==> config.mk <==
export PLATFORM = asap7
export DESIGN_NAME = master_flat
export DESIGN_NICKNAME = d
export VERILOG_FILES = /design/src/rtl/master_pkg.sv /design/src/rtl/master_if.sv /design/src/rtl/master_shift_reg.sv /design/src/rtl/master.sv /design/src/flat_wrapper.sv
export SDC_FILE = /design/constraint.sdc
export NUM_CORES = 1
export LEC_CHECK = 0
export BUFFER_PORTS_ARGS = -buffer_cell BUFx2_ASAP7_75t_R
export CORE_MARGIN = 1
export CORE_UTILIZATION = 58
export CORNER = TC
export CTS_CLUSTER_SIZE = 24
export DETAILED_ROUTE_END_ITERATION = 10
export GPL_TIMING_DRIVEN = 0
export HOLD_SLACK_MARGIN = 3.0
export PLACE_DENSITY = 0.85
export SYNTH_ARGS = -nofsm -noshare
export SYNTH_HDL_FRONTEND = slang
export SYNTH_SLANG_ARGS = --single-unit
==> constraint.sdc <==
# times in ps, capacitances in fF
create_clock -name CLK -period 400 [get_ports CLK]
set_clock_uncertainty 20 [all_clocks]
set_input_delay 80 -clock CLK [delete_from_list [all_inputs] [get_ports CLK]]
set_output_delay 80 -clock CLK [all_outputs]
set_load 2 [all_outputs]
==> src/rtl/master_pkg.sv <==
// rtl/master_pkg.sv - shared types and constants for the serial bus master
package master_pkg;

    localparam int ADDR_W = 16;
    localparam int DATA_W = 8;
    localparam int HDR_W  = ADDR_W + 1;
    localparam int CNT_W  = 5;

    // Terminal bit-counter values: 17 header bits (address + RW), 8 data bits
    localparam logic [CNT_W-1:0] ADDR_LAST = CNT_W'(HDR_W - 1);
    localparam logic [CNT_W-1:0] DATA_LAST = CNT_W'(DATA_W - 1);

    typedef enum logic [3:0] {
        IDLE,
        REQ,
        ADDR,
        WAIT_AACK,
        ACK_END,
        WDATA,
        WAIT_DACK,
        RDATA,
        DONE
    } state_t;

endpackage

==> src/rtl/master_if.sv <==
// rtl/master_if.sv - host-side and bus-side signal bundle of the serial bus master
interface master_if
    import master_pkg::*;
();

    logic              m_execute;
    logic              m_hold;
    logic              m_rw;
    logic [ADDR_W-1:0] m_addr;
    logic [DATA_W-1:0] m_din;
    logic [DATA_W-1:0] m_dout;
    logic              m_dvalid;
    logic              m_busy;

    logic              b_grant;
    logic              b_ack;
    logic              b_bus_in;
    logic              b_request;
    logic              b_bus_out;
    logic              b_util;

    modport master (
        input  m_execute, m_hold, m_rw, m_addr, m_din,
        input  b_grant, b_ack, b_bus_in,
        output m_dout, m_dvalid, m_busy,
        output b_request, b_bus_out, b_util
    );

    modport slave (
        output m_execute, m_hold, m_rw, m_addr, m_din,
        output b_grant, b_ack, b_bus_in,
        input  m_dout, m_dvalid, m_busy,
        input  b_request, b_bus_out, b_util
    );

endinterface

==> src/rtl/master_shift_reg.sv <==
// rtl/master_shift_reg.sv - parallel-load / serial-shift register, MSB leaves first
module master_shift_reg #(
    parameter int WIDTH = 17,
    parameter int OUT_W = WIDTH
) (
    input  logic             CLK,
    input  logic             RSTN,
    input  logic             load,
    input  logic             shift,
    input  logic [WIDTH-1:0] par_in,
    input  logic             ser_in,
    output logic [OUT_W-1:0] par_out,
    output logic             ser_out
);

    logic [WIDTH-1:0] sr_q;

    // Load wins over shift; shifting moves toward the MSB and pulls ser_in into bit 0
    always_ff @(posedge CLK or negedge RSTN) begin
        if (!RSTN) begin
            sr_q <= '0;
        end else if (load) begin
            sr_q <= par_in;
        end else if (shift) begin
            sr_q <= {sr_q[WIDTH-2:0], ser_in};
        end
    end

    assign par_out = sr_q[OUT_W-1:0];
    assign ser_out = sr_q[WIDTH-1];

endmodule

==> src/rtl/master.sv <==
// rtl/master.sv - serial bus master: request/grant, address+RW header, write or read byte
module master
    import master_pkg::*;
(
    input  logic     CLK,
    input  logic     RSTN,
    master_if.master bus
);

    state_t            state_q;
    state_t            state_d;

    logic [ADDR_W-1:0] addr_q;
    logic              rw_q;
    logic [DATA_W-1:0] din_q;
    logic [DATA_W-1:0] dout_q;
    logic [CNT_W-1:0]  cnt_q;

    logic              latch_en;
    logic              cnt_clr;
    logic              cnt_run;
    logic [CNT_W-1:0]  cnt_last;
    logic              dout_load;
    logic              sr_load;
    logic              sr_shift;
    logic [HDR_W-1:0]  sr_par_in;
    logic [DATA_W-2:0] sr_low;
    logic              sr_msb;

    // The same register serialises the header, then the write byte, or collects the read byte
    master_shift_reg #(
        .WIDTH (HDR_W),
        .OUT_W (DATA_W - 1)
    ) u_shift_reg (
        .CLK     (CLK),
        .RSTN    (RSTN),
        .load    (sr_load),
        .shift   (sr_shift),
        .par_in  (sr_par_in),
        .ser_in  (bus.b_bus_in),
        .par_out (sr_low),
        .ser_out (sr_msb)
    );

    // State register
    always_ff @(posedge CLK or negedge RSTN) begin
        if (!RSTN) begin
            state_q <= IDLE;
        end else begin
            state_q <= state_d;
        end
    end

    // Next state and datapath strobes; losing the grant anywhere on the bus abandons the transfer
    always_comb begin
        state_d   = state_q;
        latch_en  = 1'b0;
        cnt_clr   = 1'b0;
        dout_load = 1'b0;
        sr_load   = 1'b0;
        sr_shift  = 1'b0;
        sr_par_in = '0;
        case (state_q)
            IDLE: begin
                if (bus.m_execute && bus.m_hold) begin
                    latch_en = 1'b1;
                    state_d  = REQ;
                end
            end
            REQ: begin
                if (bus.b_grant) begin
                    cnt_clr   = 1'b1;
                    sr_load   = 1'b1;
                    sr_par_in = {addr_q, rw_q};
                    state_d   = ADDR;
                end
            end
            ADDR: begin
                if (!bus.b_grant) begin
                    state_d = IDLE;
                end else begin
                    sr_shift = 1'b1;
                    if (cnt_q == ADDR_LAST) begin
                        state_d = WAIT_AACK;
                    end
                end
            end
            WAIT_AACK: begin
                if (!bus.b_grant) begin
                    state_d = IDLE;
                end else if (bus.b_ack) begin
                    state_d = ACK_END;
                end
            end
            ACK_END: begin
                if (!bus.b_grant) begin
                    state_d = IDLE;
                end else if (!bus.b_ack) begin
                    cnt_clr = 1'b1;
                    if (rw_q) begin
                        sr_load   = 1'b1;
                        sr_par_in = {din_q, {(HDR_W - DATA_W){1'b0}}};
                        state_d   = WDATA;
                    end else begin
                        state_d = RDATA;
                    end
                end
            end
            WDATA: begin
                if (!bus.b_grant) begin
                    state_d = IDLE;
                end else begin
                    sr_shift = 1'b1;
                    if (cnt_q == DATA_LAST) begin
                        state_d = WAIT_DACK;
                    end
                end
            end
            WAIT_DACK: begin
                if (!bus.b_grant) begin
                    state_d = IDLE;
                end else if (bus.b_ack) begin
                    state_d = DONE;
                end
            end
            RDATA: begin
                if (!bus.b_grant) begin
                    state_d = IDLE;
                end else begin
                    sr_shift = 1'b1;
                    if (cnt_q == DATA_LAST) begin
                        dout_load = 1'b1;
                        state_d   = DONE;
                    end
                end
            end
            DONE: begin
                state_d = IDLE;
            end
            default: begin
                state_d = IDLE;
            end
        endcase
    end

    assign cnt_run  = (state_q == ADDR) || (state_q == WDATA) || (state_q == RDATA);
    assign cnt_last = (state_q == ADDR) ? ADDR_LAST : DATA_LAST;

    // Bit counter: cleared on entry to a serial phase, then saturates at that phase's last bit
    always_ff @(posedge CLK or negedge RSTN) begin
        if (!RSTN) begin
            cnt_q <= '0;
        end else if (cnt_clr) begin
            cnt_q <= '0;
        end else if (cnt_run && (cnt_q != cnt_last)) begin
            cnt_q <= cnt_q + CNT_W'(1);
        end
    end

    // Capture the host request once so later host activity cannot disturb the transfer
    always_ff @(posedge CLK or negedge RSTN) begin
        if (!RSTN) begin
            addr_q <= '0;
            rw_q   <= 1'b0;
            din_q  <= '0;
        end else if (latch_en) begin
            addr_q <= bus.m_addr;
            rw_q   <= bus.m_rw;
            din_q  <= bus.m_din;
        end
    end

    // Read result: the eighth sampled bit completes the byte on the edge into DONE
    always_ff @(posedge CLK or negedge RSTN) begin
        if (!RSTN) begin
            dout_q <= '0;
        end else if (dout_load) begin
            dout_q <= {sr_low, bus.b_bus_in};
        end
    end

    assign bus.b_util    = (state_q == ADDR) || (state_q == WDATA);
    assign bus.b_bus_out = bus.b_util & sr_msb;
    assign bus.b_request = (state_q != IDLE) && (state_q != DONE);
    assign bus.m_dvalid  = (state_q == DONE);
    assign bus.m_busy    = (state_q != IDLE);
    assign bus.m_dout    = dout_q;

endmodule

==> src/flat_wrapper.sv <==
// flat-port wrapper written by rule: the top's interface ports become plain ports
module master_flat import master_pkg::*;
  (CLK, RSTN, bus_m_execute, bus_m_hold, bus_m_rw, bus_m_addr, bus_m_din, bus_b_grant, bus_b_ack, bus_b_bus_in, bus_m_dout, bus_m_dvalid, bus_m_busy, bus_b_request, bus_b_bus_out, bus_b_util);
  master_if bus_i ();
  input  logic CLK;
  input  logic RSTN;
  input wire logic [$bits(bus_i.m_execute)-1:0] bus_m_execute;
  input wire logic [$bits(bus_i.m_hold)-1:0] bus_m_hold;
  input wire logic [$bits(bus_i.m_rw)-1:0] bus_m_rw;
  input wire logic [$bits(bus_i.m_addr)-1:0] bus_m_addr;
  input wire logic [$bits(bus_i.m_din)-1:0] bus_m_din;
  input wire logic [$bits(bus_i.b_grant)-1:0] bus_b_grant;
  input wire logic [$bits(bus_i.b_ack)-1:0] bus_b_ack;
  input wire logic [$bits(bus_i.b_bus_in)-1:0] bus_b_bus_in;
  output wire logic [$bits(bus_i.m_dout)-1:0] bus_m_dout;
  output wire logic [$bits(bus_i.m_dvalid)-1:0] bus_m_dvalid;
  output wire logic [$bits(bus_i.m_busy)-1:0] bus_m_busy;
  output wire logic [$bits(bus_i.b_request)-1:0] bus_b_request;
  output wire logic [$bits(bus_i.b_bus_out)-1:0] bus_b_bus_out;
  output wire logic [$bits(bus_i.b_util)-1:0] bus_b_util;
  assign bus_i.m_execute = bus_m_execute;
  assign bus_i.m_hold = bus_m_hold;
  assign bus_i.m_rw = bus_m_rw;
  assign bus_i.m_addr = bus_m_addr;
  assign bus_i.m_din = bus_m_din;
  assign bus_i.b_grant = bus_b_grant;
  assign bus_i.b_ack = bus_b_ack;
  assign bus_i.b_bus_in = bus_b_bus_in;
  assign bus_m_dout = bus_i.m_dout;
  assign bus_m_dvalid = bus_i.m_dvalid;
  assign bus_m_busy = bus_i.m_busy;
  assign bus_b_request = bus_i.b_request;
  assign bus_b_bus_out = bus_i.b_bus_out;
  assign bus_b_util = bus_i.b_util;
  master u_core (.CLK(CLK), .RSTN(RSTN), .bus(bus_i));
endmodule
==> After elaboration in Yosys (flattened, before gate mapping) <==
Cells that the tools add are included.
{ "totals": {"regBits": 59, "in_bits": 32, "output_inout_bits": 13} }
{ "op_classes": {"n_addsub": 1, "eq_ne": 20, "n_mux": 40, "bitwise": 1, "n_reduce_logical": 11} }
{ "op_table": {"columns": ["operator", "n"], "rows": [
  ["$mux W17", 6],
  ["$mux W4", 14],
  ["$pmux W17 S2", 1],
  ["$pmux W4 S8", 1],
  ["$eq A4 B3 Y1 const B", 4],
  ["$mux W5", 3],
  ["$mux W1", 12],
  ["$ne A3 B2 Y1 const B", 3],
  ["$ne A3 B3 Y1 const B", 3],
  ["$eq A4 B2 Y1 const B", 2],
  ["$reduce_and A8 Y1", 1],
  ["$add A5 B1 Y5 const B", 1],
  ["$eq A5 B3 Y1 const B", 1],
  ["$eq A5 B5 Y1 const B", 1],
  ["$ne A5 B5 Y1", 1],
  ["$eq A4 B1 Y1 const B", 1],
  ["$eq A4 B4 Y1 const B", 1],
  ["$logic_not A4 Y1", 1],
  ["$ne A4 B4 Y1 const B", 1],
  ["$pmux W1 S2", 2],
  ["$reduce_bool A2 Y1", 2],
  ["$reduce_bool A4 Y1", 1],
  ["$logic_and A1 B1 Y1", 3],
  ["$reduce_or A3 Y1", 1],
  ["5 further kinds", 6]
]} }

==> Longest topological paths before layout <==
Gate-level depths: netlist of the first run.
{ "logic_depth": {"ltp_word": 6, "mapped_depth": 9, "ltp_nobuf": 6} }

==> By module <==
Synthesis of the first run repeated with hierarchy kept, for this count alone.
{ "unflattened": {"cells_unflattened": 330, "area_unflattened_um2": 48.493} }
{ "by_module_without_submodules": {"columns": ["module", "instances", "cells_each", "area_per_inst_um2", "seq_area_each_um2"], "rows": [
  ["master", 1, 228, 34.205, 15.921],
  ["master_shift_reg", 1, 102, 14.288, 6.444]
]} }

==> Worst setup path before layout of the first run <==
Ideal clock, no wire load.
{ "synth_path": {"path_type": "input -> register", "from": "input bus_b_grant", "to": "register u_core.u_shift_reg.sr_q[14]", "setup_ps": 28.6, "arrival_time_ps": 280.7, "required_time_ps": 351.4, "slack_ps": 70.8, "path_stages": 8, "cell_sequence": "BUFx6f -> NAND3x2 -> OR5x1 -> BUFx6f -> NAND2x2 -> NOR2x2 -> BUFx12f -> AOI22x1"} }
{ "synth_via": {"elab_chain_len": 3, "word_cells_on_any_way": 9, "cone_classes": "mux: 8; reduce/logical: 1"} }
{ "synth_lines": {"columns": ["element", "line_no", "rtl"], "rows": [
  ["start: declaration", "flat_wrapper.sv:12", "input wire logic [$bits(bus_i.b_grant)-1:0] bus_b_grant;"],
  ["$mux W17 (tied with other cells)", "master.sv:96", "if (!bus.b_grant) begin"],
  ["$pmux W17 S2 (tied with other cells)", "master.sv:63", "case (state_q)"],
  ["$mux W17 or $reduce_bool A2 Y1 (tied branches)", null, null],
  ["end signal: assignment", "master_shift_reg.sv:23", "sr_q <= par_in;"],
  ["end signal: assignment", "master_shift_reg.sv:25", "sr_q <= {sr_q[WIDTH-2:0], ser_in};"],
  ["end: declaration", "master_shift_reg.sv:16", "logic [WIDTH-1:0] sr_q;"]
]} }
Parallel ways exist; a longest one is shown, timed or not.
A chain may end at the register's enable or synchronous reset.

==> Final worst setup path of the first run <==
{ "layout_path": {"from": "register u_core.state_q[3]", "to": "output bus_b_bus_out"} }
{ "layout_via": {"elab_chain_len": 3, "word_cells_on_any_way": 4, "cone_classes": "eq/ne: 2; bitwise: 1; reduce/logical: 1"} }
{ "layout_lines": {"columns": ["element", "line_no", "rtl"], "rows": [
  ["start: declaration", "master.sv:10", "state_t state_q;"],
  ["start signal: assignment", "master.sv:50", "state_q <= state_d;"],
  ["$eq A4 B2 Y1 or $eq A4 B3 Y1 (tied branches)", "master.sv:182", "assign bus.b_util = (state_q == ADDR) || (state_q == WDATA);"],
  ["$logic_or A1 B1 Y1 (*)", "master.sv:182", null],
  ["$and A1 B1 Y1 (*)", "master.sv:183", "assign bus.b_bus_out = bus.b_util & sr_msb;"],
  ["end: declaration", "flat_wrapper.sv:19", "output wire logic [$bits(bus_i.b_bus_out)-1:0] bus_b_bus_out;"]
]} }
Mark *: on every way between the ends. The rest lies on a longest branch, timed or not.

==> results by group, run 1 <==
Outcome
  – Status: complete, no violations

Synthesis
  – Post-synthesis compound-gate area fraction: about a quarter
  – Largest family of logic cells by synthesized area: compound AO/OA/AOI/OAI gates
  – Simple-gate area share of the yosys netlist: 18.1%
  – #FFs+latches synth: 59
  – Top-area cell type share of the netlist area: 49.9%
  – Share of the yosys chip area belonging to registers: approximately half
  – Main area contributors after synthesis: DFFASRHQNx1 (50%), AO21x1 (9.0%), NOR2x1 (5.3%), OA21x2 (4.1%), NAND2x1 (3.1%)
  – Library cells used by synthesis: 38
  – Yosys top cell by area: DFFASRHQNx1
  – Post-Syn Area per Cell: 0.156 um2
  – Post-Synthesis Cell Area: 44.8 um2
  – Adder-Cell Fraction of Synth Area: 0%
  – Post-synthesis xor/xnor area fraction: 0.748%
  – Post-Synthesis Cells: about 290
  – Synthesis Warnings: 1

Drt
  – Vias per inst: between 6 and 7
  – First DRT Iteration DRCs: 117
  – Post-DRT Antenna Nets: 0
  – First-pass DRT Iterations: 4
  – DR WL/cell: around 1.7 um
  – DRC viols: 0
  – Detailed-route wire length: 789 um
  – Via count: 3077

Setup path
  – Register-to-Register Setup Slack: roughly 54 ps
  – Depth of the worst register-to-register path: 7
  – CP Class: reg -> out
  – Worst Path Max Fanout: 10
  – Element type at the critical path end: output port
  – Crit path DAT: 287 ps
  – Setup crit start kind: register
  – WP data required: roughly 300 ps

Power
  – Cell Pwr Density: between 15000 and 20000 nW/um2
  – Maximum vdd drop: 3340 uV
  – Leakage: 36.7 nW

Timing
  – TNS Setup: 0 ps
  – Relative slew slack: 18.8%
  – Final Cycle Share: 96.7%
  – Max Slew Vio Count: 0
  – Final setup viols: 0
  – Fmax: 2590 MHz
  – Worst-margin pin slew: 260 ps
  – RSZ-0062 raised after global routing: false
  – Final Hold Viols: 0
  – Final min period: roughly 390 ps

Final layout
  – Total Nets Final: 434
  – Synthesis-to-finish area growth: 20.2%
  – Most frequent cells in the layout: BUFx2 (64), DFFASRHQNx1 (59), TIEHIx1 (59)
  – Ant. Diodes: 0
  – Fill count: 431
  – Register area: 22.4 um2
  – Most common cell after layout, fill and taps aside: BUFx2
  – Non-Filler Instances: 470
  – Layout cell share with drive strength beyond 1: 30.3%
  – Multi-input logic area: a little under 20 um2
  – Fin area: 53.9 um2

Place
  – GPL Wtd Cong: 0.589
  – Cell Area, Placed: roughly 52 um2
  – Post-DP HPWL: roughly 570 um
  – # port buffers: 44
  – Post-placement cell count: 454

Floorplan
  – Ports: 45
  – Die extent in y: roughly 11 um
  – Initial core utilization: between 50 and 60%
  – Site row count: 32
  – Die Width: 10.8 um
  – Die area: 116 um2
  – Core area: 75.6 um2

Job
  – # Max-Cap Violations: 0

GRT
  – First-pass GRT wire length: 1.31 mm
  – Total track usage: under 10%
  – Largest net degree at the start of global routing: 60
  – Vias in the first global route: 2954
  – Gr ovfl total: 0

Min path
  – HP Class: in -> reg
  – Worst hold path stage count: 2

Clock tree
  – Clock Latency Late Sink: 62 ps
  – Hold buffers post-CTS: 0
  – CTS H-tree lvls: 3
  – Clock transition at path regs: 33 ps
  – CTS buffer count: 9
  – CTS root buffer: BUFx2
  – Clock sink count: 59
  – Worst-case clock buffer depth: 2
  – CTS tree: built
-- repair_timing --
item	4_1_cts	5_1_grt
endpoints found under the setup margin	0	1
setup buffers	0	1
gates resized for setup	0	0
-- worst paths after layout --
path,startpoint,endpoint
min,bus_m_rw,u_core.rw_q
max in group asynchronous,RSTN,u_core.addr_q[8]
max,u_core.state_q[3],bus_b_bus_out
min in group asynchronous,RSTN,u_core.bus.m_dout[2]
min reg2reg,u_core.u_shift_reg.sr_q[12],u_core.u_shift_reg.sr_q[12]
max reg2reg,u_core.state_q[2],u_core.u_shift_reg.sr_q[15]
-- critical path: stages, from the launching register on --
cell and delay, ps:
DFFASRHQNx1 84, BUFx3 38, AND3x1 34, AO21x1 25, AND2x2 21, BUFx2 20
-- power by group --
part | total [W] | leakage [nW] | switching, W | internal, W
combinational | 0.000378 | 25.2 | 0.000187 | 0.000191
clock | 0.000112 | 1.53 | 0.0000645 | 0.0000471
sequential | 0.000333 | 9.95 | 0.0000628 | 0.000271
total | 0.000823 | 36.7 | 0.000314 | 0.000509
-- synthesized netlist by cell type --
library cell	number
INVx2	1
INVx1	19
XNOR2x2	1
BUFx6f	3
BUFx12f	1
OAI22x1	1
AND2x2	7
XNOR2x1	1
NAND2x2	1
OAI21x1	3
AND5x1	5
AND4x1	5
BUFx2	10
AO221x1	3
AOI22x1	8
AO21x2	1
NOR2x2	1
OA21x2	18
AOI221x1	1
AO21x1	46
NAND2x1	16
NAND3x2	1
OR2x2	2
NOR2x1	27
DFFASRHQNx1	59
OA211x2	1
AND3x1	7
OA31x2	1
OA22x2	8
BUFx3	5
OR3x1	4
AO22x1	3
BUFx4f	1
TIEHIx1	1
OR4x1	4
NOR3x1	1
OR5x1	3
AOI21x1	8
-- per-stage QoR --
stage / utilization (%) / worst slack (ps) / hold WS (ps) / power (W)
final: 71.3 / 13.3 / 12.1 / 0.000823
after global routing: 71.3 / 0.240 / 6.65 / 0.000854
after CTS: 71.2 / 11.5 / 10.8 / 0.000820
after detailed placement: 69.4 / 34.3 / 37.1 / 0.000712
after global placement: 69.4 / 33.5 / 36.6 / 0.000706
after floorplan: - / 70.8 / 35.0 / 0.000658
-- logic make-up after synthesis --
logic type	count (synthesis)
and+or+nand+nor	84
xor gates and xnor gates	2
other	1
AOI/OAI and AO/OA	102
buffers and inverters	40
DFF	59
-- sequential cells by signal (all words and copies together) (netlist names) --
| signal | flops |
|---|---|
| u_core.state_q | 4 |
| u_core.cnt_q | 5 |
| u_core.din_q | 8 |
| u_core.bus.m_dout | 8 |
| u_core.addr_q | 16 |
| u_core.u_shift_reg.sr_q | 17 |
| u_core.rw_q | 1 |
-- routing by layer --
metal  wire (um)  vias to the layer above  track usage, %  part of all wire (%)
M7             0                        -               0                     0
M6             0                        0               0                     0
M5            39                        0            3.89                   4.9
M4            83                       39            2.96                    11
M3           389                      199            17.4                    49
M2           277                     1660            20.2                    35
M1             -                     1179               -                     -
-- cell type report --
type	instances	share of cell area (%)
sequential	59	41.5
timing repair buffer	45	6.11
inverter	20	1.65
buffer	20	3.68
clock buffer	12	2.06
clock inverter	3	0.487
tap	64	3.46
multi-input combinational	188	36.3
tie	59	4.79
No activity file was read; power rests on OpenSTA's default activity.
==> run 2, diff against run 1 <==
Settings changed: RECOVER_POWER set to 100.
==> run 2 against run 1 <==
Maximum frequency is essentially flat. First-iteration DRC count grew 0.85%. Combinational power is essentially flat. Cell area shrank 0.16%. Clock-buffer cell count is the same. Flip-flop and latch count is the same. Critical path type unchanged. Critical endpoint unchanged.
==> results by group, run 2 (same netlist as run 1, synthesis figures left out) <==
Outcome
  – Status: complete, no violations

Timing
  – Relative slew slack: 18.2% (-0.64 points)
  – TNS Setup: 0 ps (unchanged)
  – Final min period: 387 ps (+0.168 ps)
  – Worst-margin pin slew: 262 ps (+2.05 ps)
  – Final setup viols: 0 (unchanged)
  – Hold_ws: 12.2 ps (+0.111 ps)
  – Max Slew Vio Count: 0 (unchanged)
  – RSZ-0062 raised after global routing: false
  – Fmax: 2580 MHz (about the same)
  – Final Cycle Share: 96.7% (about the same)
  – Final Hold Viols: 0 (unchanged)

GRT
  – Total track usage: 8.99% (unchanged)
  – First-pass GRT wire length: 1.31 mm (unchanged)
  – Largest net degree at the start of global routing: 60 (unchanged)
  – Gr ovfl total: 0 (unchanged)
  – Vias in the first global route: 2954 (unchanged)

Drt
  – Detailed-route wire length: 786 um (-0.38%)
  – DR WL/cell: 1.67 um (-0.38%)
  – Vias per inst: 6.54 (about the same)
  – Routed wl M4: 85 um (+2.4%)
  – First DRT Iteration DRCs: 118 (+0.85%)
  – Wire length on M2: 278 um (+0.36%)
  – M3 routed WL: 384 um (-1.3%)
  – Post-DRT Antenna Nets: 0 (unchanged)
  – First-pass DRT Iterations: 3 (-1)
  – Via count: 3074 (-0.097%)
  – DRC viols: 0 (unchanged)

Final layout
  – Register area: 22.4 um2 (unchanged)
  – Biggest registers after layout: u_core.u_shift_reg.sr_q: 17 flops, u_core.addr_q: 16 flops
  – Top reg by flops: u_core.u_shift_reg.sr_q
  – Max FFs per register: 17 (unchanged)
  – Most common cell after layout, fill and taps aside: BUFx2
  – Total Nets Final: 434 (unchanged)
  – Most frequent cells in the layout: BUFx2 (66), DFFASRHQNx1 (59), TIEHIx1 (59)
  – Fill count: 432 (+0.23%)
  – Layout cell share with drive strength beyond 1: 30.0% (-0.25 points)
  – Synthesis-to-finish area growth: 20.0%
  – Multi-input logic area: 19.5 um2 (-0.30%)
  – Ant. Diodes: 0 (unchanged)

Setup path
  – CP Class: reg -> out
  – Register-to-Register Setup Slack: 21 ps (-33 ps)
  – Element type at the critical path end: output port
  – Critical path capture point: bus_b_bus_out
  – Crit path DAT: 287 ps (about the same)
  – Reg-to-reg startpoint: u_core.state_q[2]
  – WP data required: 300 ps (about the same)
  – Worst r2r dst: u_core.u_shift_reg.sr_q[15]
  – Depth of the worst register-to-register path: 7 (unchanged)
  – Setup crit start kind: register
  – Worst Path Max Fanout: 10 (unchanged)
  – Crit path launch: u_core.state_q[3]

Floorplan
  – Core area: 75.6 um2 (unchanged)
  – Site row count: 32 (unchanged)
  – Ports: 45 (unchanged)
  – Die area: 116 um2 (unchanged)
  – Initial core utilization: 59.3% (unchanged)
  – Die extent in y: 10.8 um (unchanged)
  – Die Width: 10.8 um (unchanged)

Power
  – Leakage: 36.5 nW (-0.48%)
  – Maximum vdd drop: 3340 uV (about the same)
  – Cell Pwr Density: 15300 nW/um2 (about the same)

Clock tree
  – Post-cts gate resize count: 0 (unchanged)
  – CTS buffer count: 9 (unchanged)
  – Clock sink count: 59 (unchanged)
  – CTS root buffer: BUFx2
  – CTS H-tree lvls: 3 (unchanged)
  – Clock transition at path regs: 33 ps (about the same)
  – Clock Latency Late Sink: 62 ps (about the same)
  – Worst-case clock buffer depth: 2 (unchanged)
  – CTS tree: built

Place
  – GPL Wtd Cong: 0.589 (unchanged)
  – Post-DP HPWL: 572 um (unchanged)
  – # port buffers: 44 (unchanged)

Min path
  – HP Class: in -> reg

Job
  – # Max-Cap Violations: 0 (unchanged)
-- run 2: worst min path at each step --
stage / startpoint / to / slack, ps / cells past startpoint
2_1_floorplan: u_core.u_shift_reg.sr_q[14] / u_core.u_shift_reg.sr_q[14] / 35 / 1
3_3_place_gp: u_core.u_shift_reg.sr_q[14] / u_core.u_shift_reg.sr_q[14] / 37 / 1
3_5_place_dp: u_core.u_shift_reg.sr_q[14] / u_core.u_shift_reg.sr_q[14] / 37 / 1
4_1_cts: bus_m_din[2] / u_core.din_q[2] / 11 / 2
5_1_grt: bus_m_din[3] / u_core.din_q[3] / 7 / 2
6_report: bus_m_rw / u_core.rw_q / 12 / 2
-- run 2: timing repair --
action / 4_1_cts / 5_1_grt
setup buffers: 0 / 1
endpoints found under the setup margin: 0 / 1
hold buffers: 0 / 0
-- run 2: stage by stage --
step                setup WS (ps)  cell area, um2  cells  util, %  power, W
global placement             33.5            52.4    454     69.4  0.000706
global route                0.240            53.8    470     71.2  0.000852
floorplan                    70.8            47.4    346        -  0.000658
finish                       13.1            53.8    470     71.2  0.000821
CTS                          11.5            53.8    469     71.2  0.000820
detailed placement           34.3            52.4    454     69.4  0.000712
-- run 2: critical path, cell delays in order, from the launching register on --
cell	delay, ps
DFFASRHQNx1	84
BUFx3	38
AND3x1	34
AO21x1	26
AND2x2	21
BUFx2	20
-- run 2: layer usage --
metal  share of wire [%]  track usage (%)  up-vias
M1                     -                -     1179
M2                    35             20.2     1633
M3                    49             17.4      222
M4                    11             2.96       40
M5                   4.8             3.89        0
M6                     0                0        0
M7                     0                0        -
-- run 2: layout make-up --
cell class | count | area share [%]
tie | 59 | 4.80
clock buffer | 12 | 2.06
sequential | 59 | 41.6
inverter | 20 | 1.65
timing repair buffer | 45 | 6.12
multi-input combinational | 188 | 36.2
clock inverter | 3 | 0.488
buffer | 20 | 3.63
tap | 64 | 3.47
-- run 2: power breakdown --
part           internal (W)  switching, W  leakage [nW]
Combinational      0.000190      0.000186          25.0
Clock             0.0000471     0.0000645          1.53
Sequential         0.000271     0.0000629          9.95
Total              0.000508      0.000313          36.5
==> run 3, diff against run 2 <==
Settings changed: PLACE_DENSITY 0.85 to unset, PLACE_DENSITY_LB_ADDON set to 0.05.
==> run 3 against run 2 <==
Cell area up 0.38%. Register-to-register slack worse by 7 ps. Global-route usage about the same. Non-clock buffer count down 1. Clock power up 16%. Maximum frequency up 0.32%. Worst hold slack better by 2.4 ps. Largest cell class unchanged. Utilization up 0.27 points.
==> results by group, run 3 (same netlist as run 1, synthesis figures left out) <==
Outcome
  – Status: complete, no violations

Setup path
  – Element type at the critical path end: output port
  – WP data required: 300 ps (about the same)
  – Setup crit start kind: register
  – Register-to-Register Setup Slack: 15 ps (-7 ps)
  – Critical Path Max Stage Delay: 83 ps (about the same)
  – Reg-to-reg startpoint: u_core.state_q[0]
  – Depth of the worst register-to-register path: 7 (unchanged)
  – Worst r2r dst: u_core.u_shift_reg.sr_q[14]
  – CP max stage cell: DFFASRHQNx1
  – Worst Path Max Fanout: 6 (-4)
  – Sequence of cells on the critical path: INVx1, AND3x1, AO21x1, AND2x2, BUFx2
  – CP Class: reg -> out
  – Crit path DAT: 286 ps (about the same)

Drt
  – DRC viols: 0 (unchanged)
  – Vias per inst: 6.69 (+2.3%)
  – First-pass DRT Iterations: 4 (+1)
  – DR WL/cell: 1.70 um (+1.7%)
  – Post-DRT Antenna Nets: 0 (unchanged)
  – Via count: 3137 (+2.0%)
  – Detailed-route wire length: 798 um (+1.5%)
  – First DRT Iteration DRCs: 129 (+9.3%)

Min path
  – HP Class: in -> reg
  – Hold Path End: u_core.addr_q[5]
  – Worst hold path stage count: 2 (unchanged)
  – Hold_sp: bus_m_addr[5]

Final layout
  – Ant. Diodes: 0 (unchanged)
  – Total Nets Final: 433 (-0.23%)
  – Most common cell after layout, fill and taps aside: BUFx2
  – Most frequent cells in the layout: BUFx2 (66), DFFASRHQNx1 (59), TIEHIx1 (59)
  – Fin util: 71.5% (+0.27 points)
  – Fill count: 436 (+0.93%)
  – Biggest registers after layout: u_core.u_shift_reg.sr_q: 17 flops, u_core.addr_q: 16 flops
  – Synthesis-to-finish area growth: 20.5%
  – Layout cell share with drive strength beyond 1: 29.9% (-0.17 points)
  – Max FFs per register: 17 (unchanged)
  – Non-Filler Instances: 469 (-0.21%)
  – Fin area: 54.0 um2 (+0.38%)
  – Top reg by flops: u_core.u_shift_reg.sr_q

Clock tree
  – Hold buffers post-CTS: 0 (unchanged)
  – CTS root buffer: BUFx2
  – Post-cts gate resize count: 0 (unchanged)
  – CTS tree: built
  – CTS buffer count: 9 (unchanged)
  – Post-CTS setup buffers: 0 (unchanged)
  – CTS H-tree lvls: 3 (unchanged)
  – Clock transition at path regs: 31 ps (-2 ps)
  – Clock sink count: 59 (unchanged)
  – Worst-case clock buffer depth: 2 (unchanged)
  – Clock Latency Late Sink: 60 ps (-2 ps)

Timing
  – Final Hold Viols: 0 (unchanged)
  – Max Slew Vio Count: 0 (unchanged)
  – Final setup viols: 0 (unchanged)
  – Final Cycle Share: 96.4% (-0.31 points)
  – Fmax: 2590 MHz (+0.32%)
  – Relative slew slack: 19.0% (+0.85 points)
  – Final min period: 386 ps (-1.24 ps)
  – Worst-margin pin slew: 259 ps (-2.72 ps)
  – Hold_ws: 14.6 ps (+2.42 ps)
  – TNS Setup: 0 ps (unchanged)
  – RSZ-0062 raised after global routing: false

Floorplan
  – Site row count: 32 (unchanged)
  – Die extent in y: 10.8 um (unchanged)
  – Initial core utilization: 59.3% (unchanged)
  – Die Width: 10.8 um (unchanged)
  – Core area: 75.6 um2 (unchanged)
  – Ports: 45 (unchanged)
  – Die area: 116 um2 (unchanged)

Power
  – Maximum vdd drop: 3590 uV (+7.5%)
  – Leakage: 36.9 nW (+1.0%)
  – Cell Pwr Density: 15500 nW/um2 (+1.5%)

GRT
  – Largest net degree at the start of global routing: 60 (unchanged)
  – First-pass GRT wire length: 1.32 mm (+0.99%)
  – Gr ovfl total: 0 (unchanged)
  – Vias in the first global route: 2897 (-1.9%)
  – Total track usage: 8.96% (-0.032 points)

Place
  – Post-placement cell count: 454 (unchanged)
  – # port buffers: 44 (unchanged)
  – GPL Wtd Cong: 0.559 (-5.2%)
  – Cell Area, Placed: 52.4 um2 (unchanged)
  – Post-DP HPWL: 564 um (-1.3%)

Job
  – # Max-Cap Violations: 0 (unchanged)
==> run 3: how the worst max path moves through the flow <==
stage                     slack (ps)               from                           to  depth (start not counted)
after floorplan                   71        bus_b_grant  u_core.u_shift_reg.sr_q[14]                          8
after global placement            34        bus_b_grant  u_core.u_shift_reg.sr_q[14]                          9
after detailed placement          33        bus_b_grant  u_core.u_shift_reg.sr_q[14]                          9
after CTS                         15  u_core.state_q[0]                bus_b_bus_out                          5
after global routing               3  u_core.state_q[0]                bus_b_bus_out                          5
final                             14  u_core.state_q[0]                bus_b_bus_out                          5
==> run 3: final cells by class <==
type | count | area [um2] | share of cell area, %
Buffer | 20 | 1.95 | 3.62
Clock buffer | 15 | 1.66 | 3.08
Inverter | 20 | 0.889 | 1.65
Multi-Input combinational cell | 188 | 19.5 | 36.1
Sequential cell | 59 | 22.4 | 41.4
Tap cell | 64 | 1.87 | 3.46
Tie cell | 59 | 2.58 | 4.78
Timing Repair Buffer | 44 | 3.21 | 5.94
==> run 3: worst max-delay path, delay by kind of cell (launching register included) <==
family                 cells  cell delay [ps]
flip-flops                 1               83
AND/OR/NAND/NOR            2               59
AO/OA/AOI/OAI              1               25
buffers and inverters      2               57
==> run 3: report_power, final <==
group	switching, W	internal, W	leakage (nW)	total [W]
combinational	0.000184	0.000188	24.9	0.000372
sequential	0.0000645	0.000271	9.95	0.000335
clock	0.0000591	0.0000705	2.01	0.000130
total	0.000307	0.000529	36.9	0.000837
==> run 3: per-stage QoR <==
step	power, W	worst slack (ps)
final	0.000837	14.4
after global routing	0.000866	3.02
after CTS	0.000839	15.5
after detailed placement	0.000712	33.2
after global placement	0.000708	33.9
after floorplan	0.000658	70.8
==> run 3: routing by layer <==
metal / vias to the layer above / routed length (um) / part of all wire [%] / global-route usage, %
M5: 0 / 20 / 2.5 / 2.19
M2: 1713 / 297 / 37 / 20.8
M6: 0 / 0 / 0 / 0
M4: 28 / 92 / 12 / 3.53
M3: 219 / 388 / 49 / 17.6
M7: - / 0 / 0 / 0
M1: 1177 / - / - / -
